### src/rtl/shift595_pkg.sv
// Shared constants and helpers for the 595-style shift/latch block.
// Direction encodings and debounce counter sizing.
package shift595_pkg;

  localparam bit DIR_TO_LSB = 1'b0;
  localparam bit DIR_TO_MSB = 1'b1;

  // Counter only needs to reach n-1; keep at least one bit.
  function automatic int cnt_width(input int n);
    return (n < 2) ? 1 : $clog2(n);
  endfunction

endpackage

### src/rtl/sync_debounce.sv
// Two-flop synchroniser plus stable-count debouncer for one button.
// Emits the accepted level and a one-cycle pulse on its falling edge.
module sync_debounce
  import shift595_pkg::*;
#(
  parameter int DEBOUNCE_CYCLES = 500000,
  parameter bit RESET_LEVEL     = 1'b1
) (
  input  logic clk,
  input  logic rst_n,
  input  logic din,
  output logic level,
  output logic fall
);

  localparam int CW = cnt_width(DEBOUNCE_CYCLES);
  localparam logic [CW-1:0] LAST = CW'(DEBOUNCE_CYCLES - 1);

  logic          s1;
  logic          s2;
  logic [CW-1:0] cnt;
  logic          diff;
  logic          done;

  assign diff = s2 ^ level;
  assign done = diff && (cnt == LAST);

  // Synchronise, count disagreement, flip level once it has been stable.
  always_ff @(posedge clk or negedge rst_n) begin
    if (!rst_n) begin
      s1    <= RESET_LEVEL;
      s2    <= RESET_LEVEL;
      level <= RESET_LEVEL;
      cnt   <= '0;
      fall  <= 1'b0;
    end else begin
      s1   <= din;
      s2   <= s1;
      fall <= done & level;
      if (!diff) begin
        cnt <= '0;
      end else if (done) begin
        cnt   <= '0;
        level <= ~level;
      end else begin
        cnt <= cnt + 1'b1;
      end
    end
  end

endmodule

### src/rtl/shift_latch_595_p.sv
// 74HC595-style shift register with storage latch, OE, clear, cascade.
// Button-driven controls are synchronised and debounced internally.
module shift_latch_595_p
  import shift595_pkg::*;
#(
  parameter int               WIDTH           = 8,
  parameter bit               DIR             = DIR_TO_LSB,
  parameter logic [WIDTH-1:0] RESET_VALUE     = '1,
  parameter logic [WIDTH-1:0] OFF_VALUE       = '1,
  parameter int               DEBOUNCE_CYCLES = 500000
) (
  input  logic             CLK,
  input  logic             RST_N,
  input  logic             SER,
  input  logic             SRCLK,
  input  logic             RCLK,
  input  logic             SRCLR_N,
  input  logic             OE_N,
  output logic [WIDTH-1:0] Q,
  output logic             QS
);

  logic [2:0]       m1;
  logic [2:0]       m2;
  logic             ser_s;
  logic             clr_n_s;
  logic             oe_n_s;
  logic             shift_ev;
  logic             latch_ev;
  logic             unused_srclk_lvl;
  logic             unused_rclk_lvl;
  logic [WIDTH-1:0] sr;
  logic [WIDTH-1:0] sr_shift;
  logic [WIDTH-1:0] storage;
  logic             qs_bit;

  assign ser_s   = m2[2];
  assign clr_n_s = m2[1];
  assign oe_n_s  = m2[0];

  // Plain level synchronisers for data, clear and enable.
  always_ff @(posedge CLK or negedge RST_N) begin
    if (!RST_N) begin
      m1 <= '1;
      m2 <= '1;
    end else begin
      m1 <= {SER, SRCLR_N, OE_N};
      m2 <= m1;
    end
  end

  sync_debounce #(
    .DEBOUNCE_CYCLES(DEBOUNCE_CYCLES),
    .RESET_LEVEL    (1'b1)
  ) u_srclk (
    .clk  (CLK),
    .rst_n(RST_N),
    .din  (SRCLK),
    .level(unused_srclk_lvl),
    .fall (shift_ev)
  );

  sync_debounce #(
    .DEBOUNCE_CYCLES(DEBOUNCE_CYCLES),
    .RESET_LEVEL    (1'b1)
  ) u_rclk (
    .clk  (CLK),
    .rst_n(RST_N),
    .din  (RCLK),
    .level(unused_rclk_lvl),
    .fall (latch_ev)
  );

  // Shifted value and cascade tap for the chosen direction.
  always_comb begin
    sr_shift = {ser_s, sr[WIDTH-1:1]};
    qs_bit   = sr[0];
    if (DIR == DIR_TO_MSB) begin
      sr_shift = {sr[WIDTH-2:0], ser_s};
      qs_bit   = sr[WIDTH-1];
    end
  end

  // Shift register: clear wins over a same-cycle shift.
  always_ff @(posedge CLK or negedge RST_N) begin
    if (!RST_N) begin
      sr <= RESET_VALUE;
    end else if (!clr_n_s) begin
      sr <= RESET_VALUE;
    end else if (shift_ev) begin
      sr <= sr_shift;
    end
  end

  // Storage latch captures the pre-shift, pre-clear register.
  always_ff @(posedge CLK or negedge RST_N) begin
    if (!RST_N) begin
      storage <= RESET_VALUE;
    end else if (latch_ev) begin
      storage <= sr;
    end
  end

  // Registered outputs; QS ignores output enable.
  always_ff @(posedge CLK or negedge RST_N) begin
    if (!RST_N) begin
      Q  <= OFF_VALUE;
      QS <= (DIR == DIR_TO_MSB) ? RESET_VALUE[WIDTH-1] : RESET_VALUE[0];
    end else begin
      Q  <= oe_n_s ? OFF_VALUE : storage;
      QS <= qs_bit;
    end
  end

endmodule

### config.mk
export PLATFORM = asap7
export DESIGN_NAME = shift_latch_595_p
export DESIGN_NICKNAME = d
export VERILOG_FILES = /design/src/rtl/shift595_pkg.sv /design/src/rtl/sync_debounce.sv /design/src/rtl/shift_latch_595_p.sv
export SDC_FILE = /design/constraint.sdc
export NUM_CORES = 1
export LEC_CHECK = 0
export ABC_CLOCK_PERIOD_IN_PS = 1200
export BUFFER_PORTS_ARGS = -buffer_cell BUFx3_ASAP7_75t_R
export CAP_MARGIN = 5
export CORE_ASPECT_RATIO = 1.25
export CORE_MARGIN = 1.5
export CORE_UTILIZATION = 50
export CORNER = WC
export DETAILED_ROUTE_END_ITERATION = 6
export HOLD_SLACK_MARGIN = 2.0
export PLACE_DENSITY = 0.68
export SLEW_MARGIN = 20
export SYNTH_ARGS = -nofsm -noshare
export SYNTH_HDL_FRONTEND = slang
export SYNTH_HIERARCHICAL = 1
export SYNTH_MINIMUM_KEEP_SIZE = 0
export SYNTH_SLANG_ARGS = --single-unit
### constraint.sdc
# times in ps, capacitances in fF
create_clock -name CLK -period 1200 [get_ports CLK]
set_clock_uncertainty 10 [all_clocks]
set_input_delay 120 -clock CLK [delete_from_list [all_inputs] [get_ports CLK]]
set_output_delay 120 -clock CLK [all_outputs]
set_load 5 [all_outputs]
== Yosys cells after proc, flatten, opt, wreduce, memory -nomap -nowiden ==
Cells that the tools add are included.

* $lt $le $gt $ge: 0
* Equal/unequal tests: 3
* Multiply operators: 0
* Multiplexer cells: 7
* Add/subtract/negate cells: 2
* Bitwise gates (word level): 6
* Shift operators: 0
* Reduce and logical (&&, ||, !) cells: 4
* Div/mod/pow operators: 0

{| class="wikitable"
|+ Operators by type and width
! cell !! number
|-
| two-way mux 19 bit || 4
|-
| adder 19 x 1 -> 19 bit, second input constant || 2
|-
| equality test 19 bit, second input constant || 2
|-
| two-way mux 8 bit || 3
|-
| AND reduction 2 bit || 2
|-
| bitwise AND 1 bit || 2
|-
| logical AND 1 bit || 2
|-
| inequality test 2 x 1 -> 1 bit, second input constant || 1
|-
| NOT 1 bit || 2
|-
| bitwise XOR 1 bit || 2
|}

* Memory bits (writable): 0
* Register bits: 77
* Bits of input ports: 7
* Bits in latches: 0
* Memories kept: 0
* Logic and storage cells: 38
* Bits in read-only memories: 0

== Logic depth before layout (Yosys ltp) ==
Gate-level depths: netlist of run 1.

* Word-level depth: 4
* Depth in mapped cells: 6
* Depth with buffers taken out: 4

== By module ==
Netlist of run 1, hierarchy kept.

{| class="wikitable"
|+ Modules (own cells, without submodules)
! module !! sequential area each (µm²) !! area an instance (µm²) !! instances !! cells an instance
|-
| sync_debounce || 8.719 || 17.671 || 2 || 114
|-
| shift_latch_595_p || 11.751 || 18.035 || 1 || 106
|}

== Worst setup path before layout of run 1 ==
Ideal clock, no wire load.

* Path kind: register -> register
* From: register u_rclk.cnt[0]
* To: register u_rclk.cnt[15]
* Path buffers: 1
* Stages on the path, launching flop included: 6
* Data required time: 1179.4 ps
* Data arrival time: 437.2 ps
* Slack: 742.3 ps
* Cell sequence: DFFASRHQNx1 OR5x2 OR5x1 OA31x2 OA211x2 BUFx6f

* Word-level cells in the longest chain between the ends: 4
* Elaborated cells between the ends (all ways): 5

{| class="wikitable"
|+ Ends and longest elaborated chain
! what !! line !! source
|-
| from (decl) || sync_debounce.sv:21 || <nowiki>logic [CW-1:0] cnt;</nowiki>
|-
| from (signal assigned) || sync_debounce.sv:46 || <nowiki>cnt <= cnt + 1'b1;</nowiki>
|-
| parallel branches: the longest is 2 deep, another holds adder 19 x 1 -> 19 bit || n/a ||
|-
| two-way mux 19 bit (*) || sync_debounce.sv:42 || <nowiki>end else if (done) begin</nowiki>
|-
| two-way mux 19 bit (*) || sync_debounce.sv:40 || <nowiki>if (!diff) begin</nowiki>
|}

Mark *: on every way between the ends.
A chain may end at the register's enable or synchronous reset.

== Worst setup path in the final report of run 1 ==
* From: register u_rclk.cnt[0]
* To: register u_rclk.level

* Word-level cells in the longest chain between the ends: 3

{| class="wikitable"
|+ Ends and longest elaborated chain
! what !! line !! source
|-
| equality test 19 bit || sync_debounce.sv:26 || <nowiki>assign done = diff && (cnt == LAST);</nowiki>
|-
| logical AND 1 bit || sync_debounce.sv:26 ||
|-
| AND reduction 2 bit (no source line) || n/a ||
|-
| to (signal assigned) || sync_debounce.sv:44 || <nowiki>level <= ~level;</nowiki>
|-
| to (decl) || sync_debounce.sv:12 || <nowiki>output logic level,</nowiki>
|}

No other way between the ends.

==> results of run 1 <==
[flip-flops by register name, indices dropped and copies added (netlist names)]
register	cells
u_rclk/cnt	19
u_srclk/cnt	19
Q	8
sr	8
storage	8
m1	3
m2	3
QS	1
u_rclk/fall	1
u_rclk/level	1
u_rclk/s1	1
u_rclk/s2	1
u_srclk/fall	1
u_srclk/level	1
u_srclk/s1	1
u_srclk/s2	1
[power by group through the flow]
stage	Clock, mW	Combinational (mW)	Sequential [mW]
2_1_floorplan	0	0.00419	0.0415
3_5_place_dp	0	0.00636	0.0418
3_3_place_gp	0	0.00634	0.0417
4_1_cts	0.0350	0.00638	0.0406
6_report	0.0343	0.00650	0.0406
5_1_grt	0.0368	0.00701	0.0407
[Yosys cell counts, types with 4 or more instances]
| library cell | instances | share of area |
|---|---|---|
| OR5x2 | 4 | 0.0098 |
| OAI21x1 | 12 | 0.026 |
| XNOR2x2 | 4 | 0.012 |
| OA21x2 | 10 | 0.019 |
| AND5x1 | 4 | 0.0087 |
| OA31x2 | 4 | 0.016 |
| NAND2x1 | 44 | 0.072 |
| AND2x2 | 10 | 0.016 |
| DFFASRHQNx1 | 77 | 0.55 |
| AO21x1 | 10 | 0.016 |
| AND3x1 | 20 | 0.033 |
| INVx1 | 49 | 0.040 |
| OR4x1 | 14 | 0.027 |
| NOR2x1 | 6 | 0.0098 |
| BUFx2 | 11 | 0.015 |
| OR3x1 | 14 | 0.023 |
| OA211x2 | 6 | 0.013 |
| XOR2x2 | 8 | 0.024 |
| OR5x1 | 6 | 0.013 |
| NOR3x1 | 4 | 0.012 |
[layer usage]
layer  global-route usage  vias up
M7                      0        -
M6                      0        0
M5                0.02446        0
M4                0.01253       18
M3                 0.1142      123
M2                 0.1178     1782
M1                      -     1203
[how the worst min path moves through the flow]
stage,slack (ps),endpoint
3_3_place_gp,57,u_srclk/s2
5_1_grt,3,m1[0]
2_1_floorplan,57,m2[0]
3_5_place_dp,58,u_srclk/s2
4_1_cts,8,u_srclk/s1
6_report,12,m1[0]
[cell usage in the layout (no fill, tap or decap)]
cell,n
BUFx3,15
OA31x2,4
OR4x1,14
OR3x1,14
OA21x2,10
AND3x1,20
TIEHIx1,77
OAI21x1,12
AND2x2,10
OR5x2,4
OR4x2,2
INVx4,1
INVx8,1
INVx3,2
BUFx4,10
OR5x1,6
OR2x4,2
NOR2x1,6
AO31x2,2
BUFx2,5
AND5x1,4
AO21x1,10
NOR3x1,4
OA211x2,6
XOR2x2,8
NAND2x1,44
INVx5,2
DFFASRHQNx1,77
OR2x2,2
INVx1,49
XNOR2x2,4
[worst max-delay path: stages, from the launching register on]
cell,delay [ps]
DFFASRHQNx1,128
OR5x2,105
OR5x1,85
OR4x2,71
XNOR2x2,45
[logic make-up (layout without fill, tap and decap cells)]
| kind of cell | count (synthesis) | in the layout | share of synthesized area |
|---|---|---|---|
| AND/OR/NAND/NOR | 132 | 132 | 0.2365 |
| flip-flops | 77 | 77 | 0.5468 |
| buffers and inverters | 66 | 85 | 0.07812 |
| AO/OA/AOI/OAI | 44 | 44 | 0.09997 |
| XOR/XNOR | 12 | 12 | 0.03606 |
| other | 3 | 77 | 0.002458 |
[final cells by class]
class / count / share of cell area
clock inverters: 5 / 0.007252
multi-input cells: 188 / 0.3297
clock buffers: 11 / 0.01765
flip-flops and latches: 77 / 0.4839
repair buffers: 19 / 0.02707
tie cells: 77 / 0.05584
inverters: 50 / 0.03795
well taps: 84 / 0.04061
[repair_timing]
action                                 in CTS  in global routing
resized for setup                           0                  0
endpoints found under the hold margin       0                  3
hold buffers                                0                  3
==> impl_metrics.csv, run 1 <==
group,metric,value,unit
placement,hpwl,534.1,um
clock_network,cts_made_buffers,9,
clock_network,insertion_delay,92,ps
logic_synthesis,ys_types,28,
clock_network,cts_buffer_depth,2,
power_and_ir_drop,p_switching,25.96,uW
detailed_routing,drtPass1Iterations,3,
clock_network,cts_sinks,77,
sta,slew_violations,0,
power_and_ir_drop,seqPwrFrac,0.499,
layout,drive_gt1_frac,0.2108,
hold_path,min_path_cells,1,
detailed_routing,wl_m2,292,um
layout,final_cells,511,
sta,fin_setup_tns,0,ps
setup_path,reg2reg_from,"u_rclk/cnt[0]",
logic_synthesis,async_flop_share,1.000,
sta,min_period,472.3,ps
setup_path,critPathRequiredTime,1253,ps
sta,timing.final.crit_share,0.3936,
grt,grt_pass1_wl,1.303,mm
layout,fill_cells,543,
floorplanning,io_pins,16,
run,cap_viol_max_count,0,
detailed_routing,drtIter0Drc,125,
sta,finalHoldViolations,0,
layout,fin_util,0.5794,
detailed_routing,drc,0,
setup_path,worstReg2RegEnd,"u_rclk/level",
placement,port_buffers,15,
power_and_ir_drop,p_int,54.86,uW
floorplanning,dieHeight,14.55,um
layout,fin_nets,429,
floorplanning,rows,42,
sta,relSlewSlack,0.3806,
grt,grt_overflow,0,
detailed_routing,routed-wl-m3,390,um
power_and_ir_drop,total_power,81.35,uW
floorplanning,fp.dieW,12.24,um
power_and_ir_drop,p_comb_frac,0.080,
logic_synthesis,yosysWarnings,34,
setup_path,cp-startpoint,"u_rclk/cnt[0]",
sta,worst_pin_slew,198.2,ps
floorplanning,dieArea,178.1,um^2
grt,grt_pass1_vias,3007,
detailed_routing,routed-wl-m4,43,um
layout,diodes,0,
status,status,"complete, no violations",
clock_network,htree_num_levels,3,
clock_network,clockRootBuffer,"BUFx4",
power_and_ir_drop,vdd_drop_max,557.8,uV
detailed_routing,postRouteAntennaNets,0,
setup_path,crit_arrival,526,ps
clock_network,clk_pin_slew,37,ps
layout,area.sequential,29.19,um^2
logic_synthesis,netlist_instances,334,
layout,postLayoutCellArea,60.32,um^2
sta,fmax,2.117,GHz
layout,syn_to_final_growth,13.00,%
detailed_routing,wirelength,749,um
power_and_ir_drop,p_sw_frac,0.3191,
hold_path,holdCritStartpoint,"OE_N",
clock_network,cts_setup_buffers,0,
setup_path,start_kind,"flop",
sta,postLayoutSetupSlackWorst,727.7,ps
logic_synthesis,seq_area_frac_synth,0.5468,
setup_path,cp_max_fo,6,
detailed_routing,num_vias,3126,
floorplanning,start_util,0.5127,
grt,grt_max_degree,47,
logic_synthesis,syn_area,53.38,um^2
placement,place_congestion,0.5282,
detailed_routing,avgRoutedWirePerCell,1.466,um
hold_path,hold_class,"input pin to flop",
setup_path,r2r_cells,4,
detailed_routing,highest_layer,"M5",
setup_path,regToRegSetupSlack,728,ps
setup_path,path_class,"flop to flop",
power_and_ir_drop,pwr-share-clk,0.421,
power_and_ir_drop,leakage,527.6,nW
layout,multiInputGateArea,19.89,um^2
setup_path,crit_end,"u_rclk/level",
setup_path,end_kind,"flop",
sta,fin_hold_ws,11.65,ps
logic_synthesis,syn-mean-instance-area,0.1598,um^2
placement,dp.cells,492,
placement,preCtsSetupSlack,729.7,ps
logic_synthesis,synth_flop_cell,"DFFASRHQNx1",
detailed_routing,via_per_inst,6.117,
placement,dpl_cell_area,58.60,um^2
grt,track_usage,0.05513,
floorplanning,core_area,104.1,um^2
sta,rsz0062_at_grt,"false",
power_and_ir_drop,p_per_area,1349,nW/um^2
clock_network,cts_tree,"done",
logic_synthesis,ys_seq_elements,77,
sta,setup_viol,0,
Power figures use the tool's default switching activity.
==> inputs of run 2 (changes only) <==
- ABC_AREA: not set -> 1
- ABC_CLOCK_PERIOD_IN_PS: 1200 -> 470
- clock period: 1200 -> 470 ps (I/O delays scaled with it)
==> impl_metrics.csv, run 2 <==
group,metric,value,unit
floorplanning,fp.dieW,13.03,um
grt,track_usage,0.06061,
placement,hpwl,716.6,um
grt,grt_pass1_vias,3504,
sta,timing.final.crit_share,0.8815,
grt,grt_util_m2,0.1339,
clock_network,cts_buffer_depth,2,
logic_synthesis,syn_area,62.83,um^2
clock_network,cts_made_buffers,9,
sta,slew_violations,0,
logic_synthesis,netlist_instances,431,
setup_path,start_kind,"flop",
layout,reg_top3,"u_rclk/cnt x19, u_srclk/cnt x19",
clock_network,clk_pin_slew,40,ps
setup_path,path_class,"flop to flop",
logic_synthesis,async_flop_share,1.000,
detailed_routing,drc,0,
logic_synthesis,ys_types,25,
detailed_routing,wirelength,935,um
floorplanning,start_util,0.5176,
placement,port_buffers,15,
logic_synthesis,post_synth_xor_area_fraction,0.01578,
grt,grt_max_degree,25,
logic_synthesis,post-synth-top-count-cell,"DFFASRHQNx1",
grt,use_m4,0.01233,
detailed_routing,routed-wl-m4,40,um
layout,drive_gt1_frac,0.1836,
layout,syn_to_final_growth,14.25,%
detailed_routing,wl_m2,363,um
sta,finalHoldViolations,0,
sta,worst_pin_slew,210.1,ps
setup_path,worstPathCellList,"XNOR2x1 > INVx1 > OAI21x1 > AOI21x1",
layout,final_cell_mix,"77 x DFFASRHQNx1, 77 x TIEHIx1, 75 x INVx1",
detailed_routing,drtPass1Iterations,5,
detailed_routing,via_per_inst,5.772,
grt,grtUsagem3,0.1266,
detailed_routing,avgRoutedWirePerCell,1.461,um
logic_synthesis,synth_simple_gate_area_frac,0.3277,
clock_network,insertion_delay,94,ps
floorplanning,io_pins,16,
logic_synthesis,synthTopCellsByArea,"DFFASRHQNx1 46%, NAND2x1 8.1%, NOR2x1 8.1%",
grt,grt_overflow,0,
logic_synthesis,synth_flop_cell,"DFFASRHQNx1",
logic_synthesis,synth_compound_area_frac,0.1054,
detailed_routing,drtIter0Drc,92,
floorplanning,dieArea,202.3,um^2
sta,fin_setup_tns,0,ps
setup_path,cp_max_fo,7,
setup_path,critPathRequiredTime,517,ps
setup_path,cpLargestDelayFamily,"flip-flops",
run,cap_viol_max_count,0,
setup_path,worst-path-buf-inv,1,
sta,min_period,414.3,ps
logic_synthesis,yosysWarnings,34,
floorplanning,rows,45,
grt,grt_pass1_wl,1.606,mm
detailed_routing,num_vias,3694,
placement,place_congestion,0.5217,
setup_path,critPathMaxStageDelay,127,ps
sta,fin_hold_ws,12.77,ps
sta,fmax,2.414,GHz
logic_synthesis,yosysTopAreaCell,"DFFASRHQNx1",
floorplanning,dieHeight,15.53,um
setup_path,cp_slowest_cell,"DFFASRHQNx1",
power_and_ir_drop,p_per_area,2922,nW/um^2
logic_synthesis,synth_comb_area_leader,"simple AND/OR/NAND/NOR gates",
status,status,"complete, no violations",
setup_path,end_kind,"flop",
grt,busiest_layer,"M2",
clock_network,cts_sinks,77,
logic_synthesis,seq_area_frac_synth,0.4646,
clock_network,cts_tree,"done",
power_and_ir_drop,vdd_drop_max,1403,uV
floorplanning,core_area,121.4,um^2
sta,rsz0062_at_grt,"false",
logic_synthesis,synthAdderAreaFrac,0,
logic_synthesis,ys_seq_elements,77,
detailed_routing,routed-wl-m3,509,um
layout,diodes,0,
setup_path,crit_arrival,461,ps
detailed_routing,postRouteAntennaNets,0,
clock_network,cts_setup_buffers,0,
sta,setup_viol,0,
logic_synthesis,synth.cells.most_frequent,"77 x DFFASRHQNx1, 75 x INVx1, 58 x NAND2x1, 58 x NOR2x1, 34 x OAI21x1",
sta,relSlewSlack,0.3433,
layout,fin_util,0.5914,
power_and_ir_drop,leakage,643.6,nW
hold_path,hold_class,"input pin to async pin",
clock_network,clockRootBuffer,"BUFx4",
layout,fin_nets,553,
logic_synthesis,synth_top_area_share,0.4646,
clock_network,htree_num_levels,3,
logic_synthesis,syn-mean-instance-area,0.1458,um^2
-- run 2: cell count changes in the layout (fill, tap and decap cells not counted), moves of 18 or more --
| cell | previous run | this run |
|---|---|---|
| INVx1 | 49 | 75 |
| BUFx2 | 5 | 26 |
| NOR2x1 | 6 | 58 |
| NAND3x1 | 0 | 18 |
| OAI21x1 | 12 | 34 |
-- run 2: logic make-up (layout without fill, tap and decap cells) --
logic type / count (synthesis) / after routing
flops: 77 / 77
xor+xnor: 6 / 6
other cells: 3 / 77
buf+inv: 91 / 136
simple gates: 198 / 198
compound gates: 56 / 56
-- run 2: through the flow --
| step | cell area (um^2) | setup slack, ps | cells | total power, mW |
|---|---|---|---|---|
| floorplan | 66.06 | 98.46 | 505 | 0.1163 |
| global placement | 69.02 | 71.78 | 607 | 0.1230 |
| detailed placement | 69.02 | 60.93 | 607 | 0.1232 |
| CTS | 71.78 | 59.94 | 640 | 0.2115 |
| global route | 71.78 | 41.40 | 640 | 0.2174 |
| finish | 71.78 | 55.67 | 640 | 0.2097 |
-- run 2: layout make-up --
type / instances / area, um^2
Clock buffer: 10 / 0.9914
Clock inverter: 5 / 0.4520
Fill cell: 677 / 49.60
Inverter: 79 / 3.514
Multi-Input combinational cell: 260 / 28.20
Sequential cell: 77 / 29.19
Tap cell: 90 / 2.624
Tie cell: 77 / 3.368
Timing Repair Buffer: 42 / 3.441
-- run 2: report_power, final --
part	switching [mW]	leakage (nW)	internal, mW
Combinational	0.0131	456	0.00605
Sequential	0.00207	164	0.100
Clock	0.0544	23.2	0.0332
Total	0.0696	644	0.139
-- run 2: layer usage --
metal / part of all wire / vias to the layer above
M7: 0 / -
M6: 0 / 0
M5: 0.022 / 0
M4: 0.043 / 19
M3: 0.54 / 115
M2: 0.39 / 2097
M1: - / 1463
-- run 2: path summary, 6_finish.rpt --
kind,start,to,slack (ps),depth (start not counted)
setup / recovery,u_srclk/level,u_srclk/cnt[13],56,4
hold / removal,RST_N,m1[0],13,3
setup reg to reg,u_srclk/level,u_srclk/cnt[13],56,4
hold reg to reg,u_srclk/s1,u_srclk/s2,56,1
max in group asynchronous,RST_N,u_rclk/cnt[0],308,4
min in group CLK,OE_N,m1[0],14,4
-- run 2: worst reg2reg max path: cells and delay by family, from the launching register on --
kind                   cells  stage delay, ps
flip-flops                 1             127
AO/OA/AOI/OAI              2             114
XOR/XNOR                   1              67
buffers and inverters      1              61
-- run 2: timing repair --
action                    4_1_cts  5_1_grt
hold endpoints to repair       41        0
hold buffers                   18        0
resized for setup               0        0
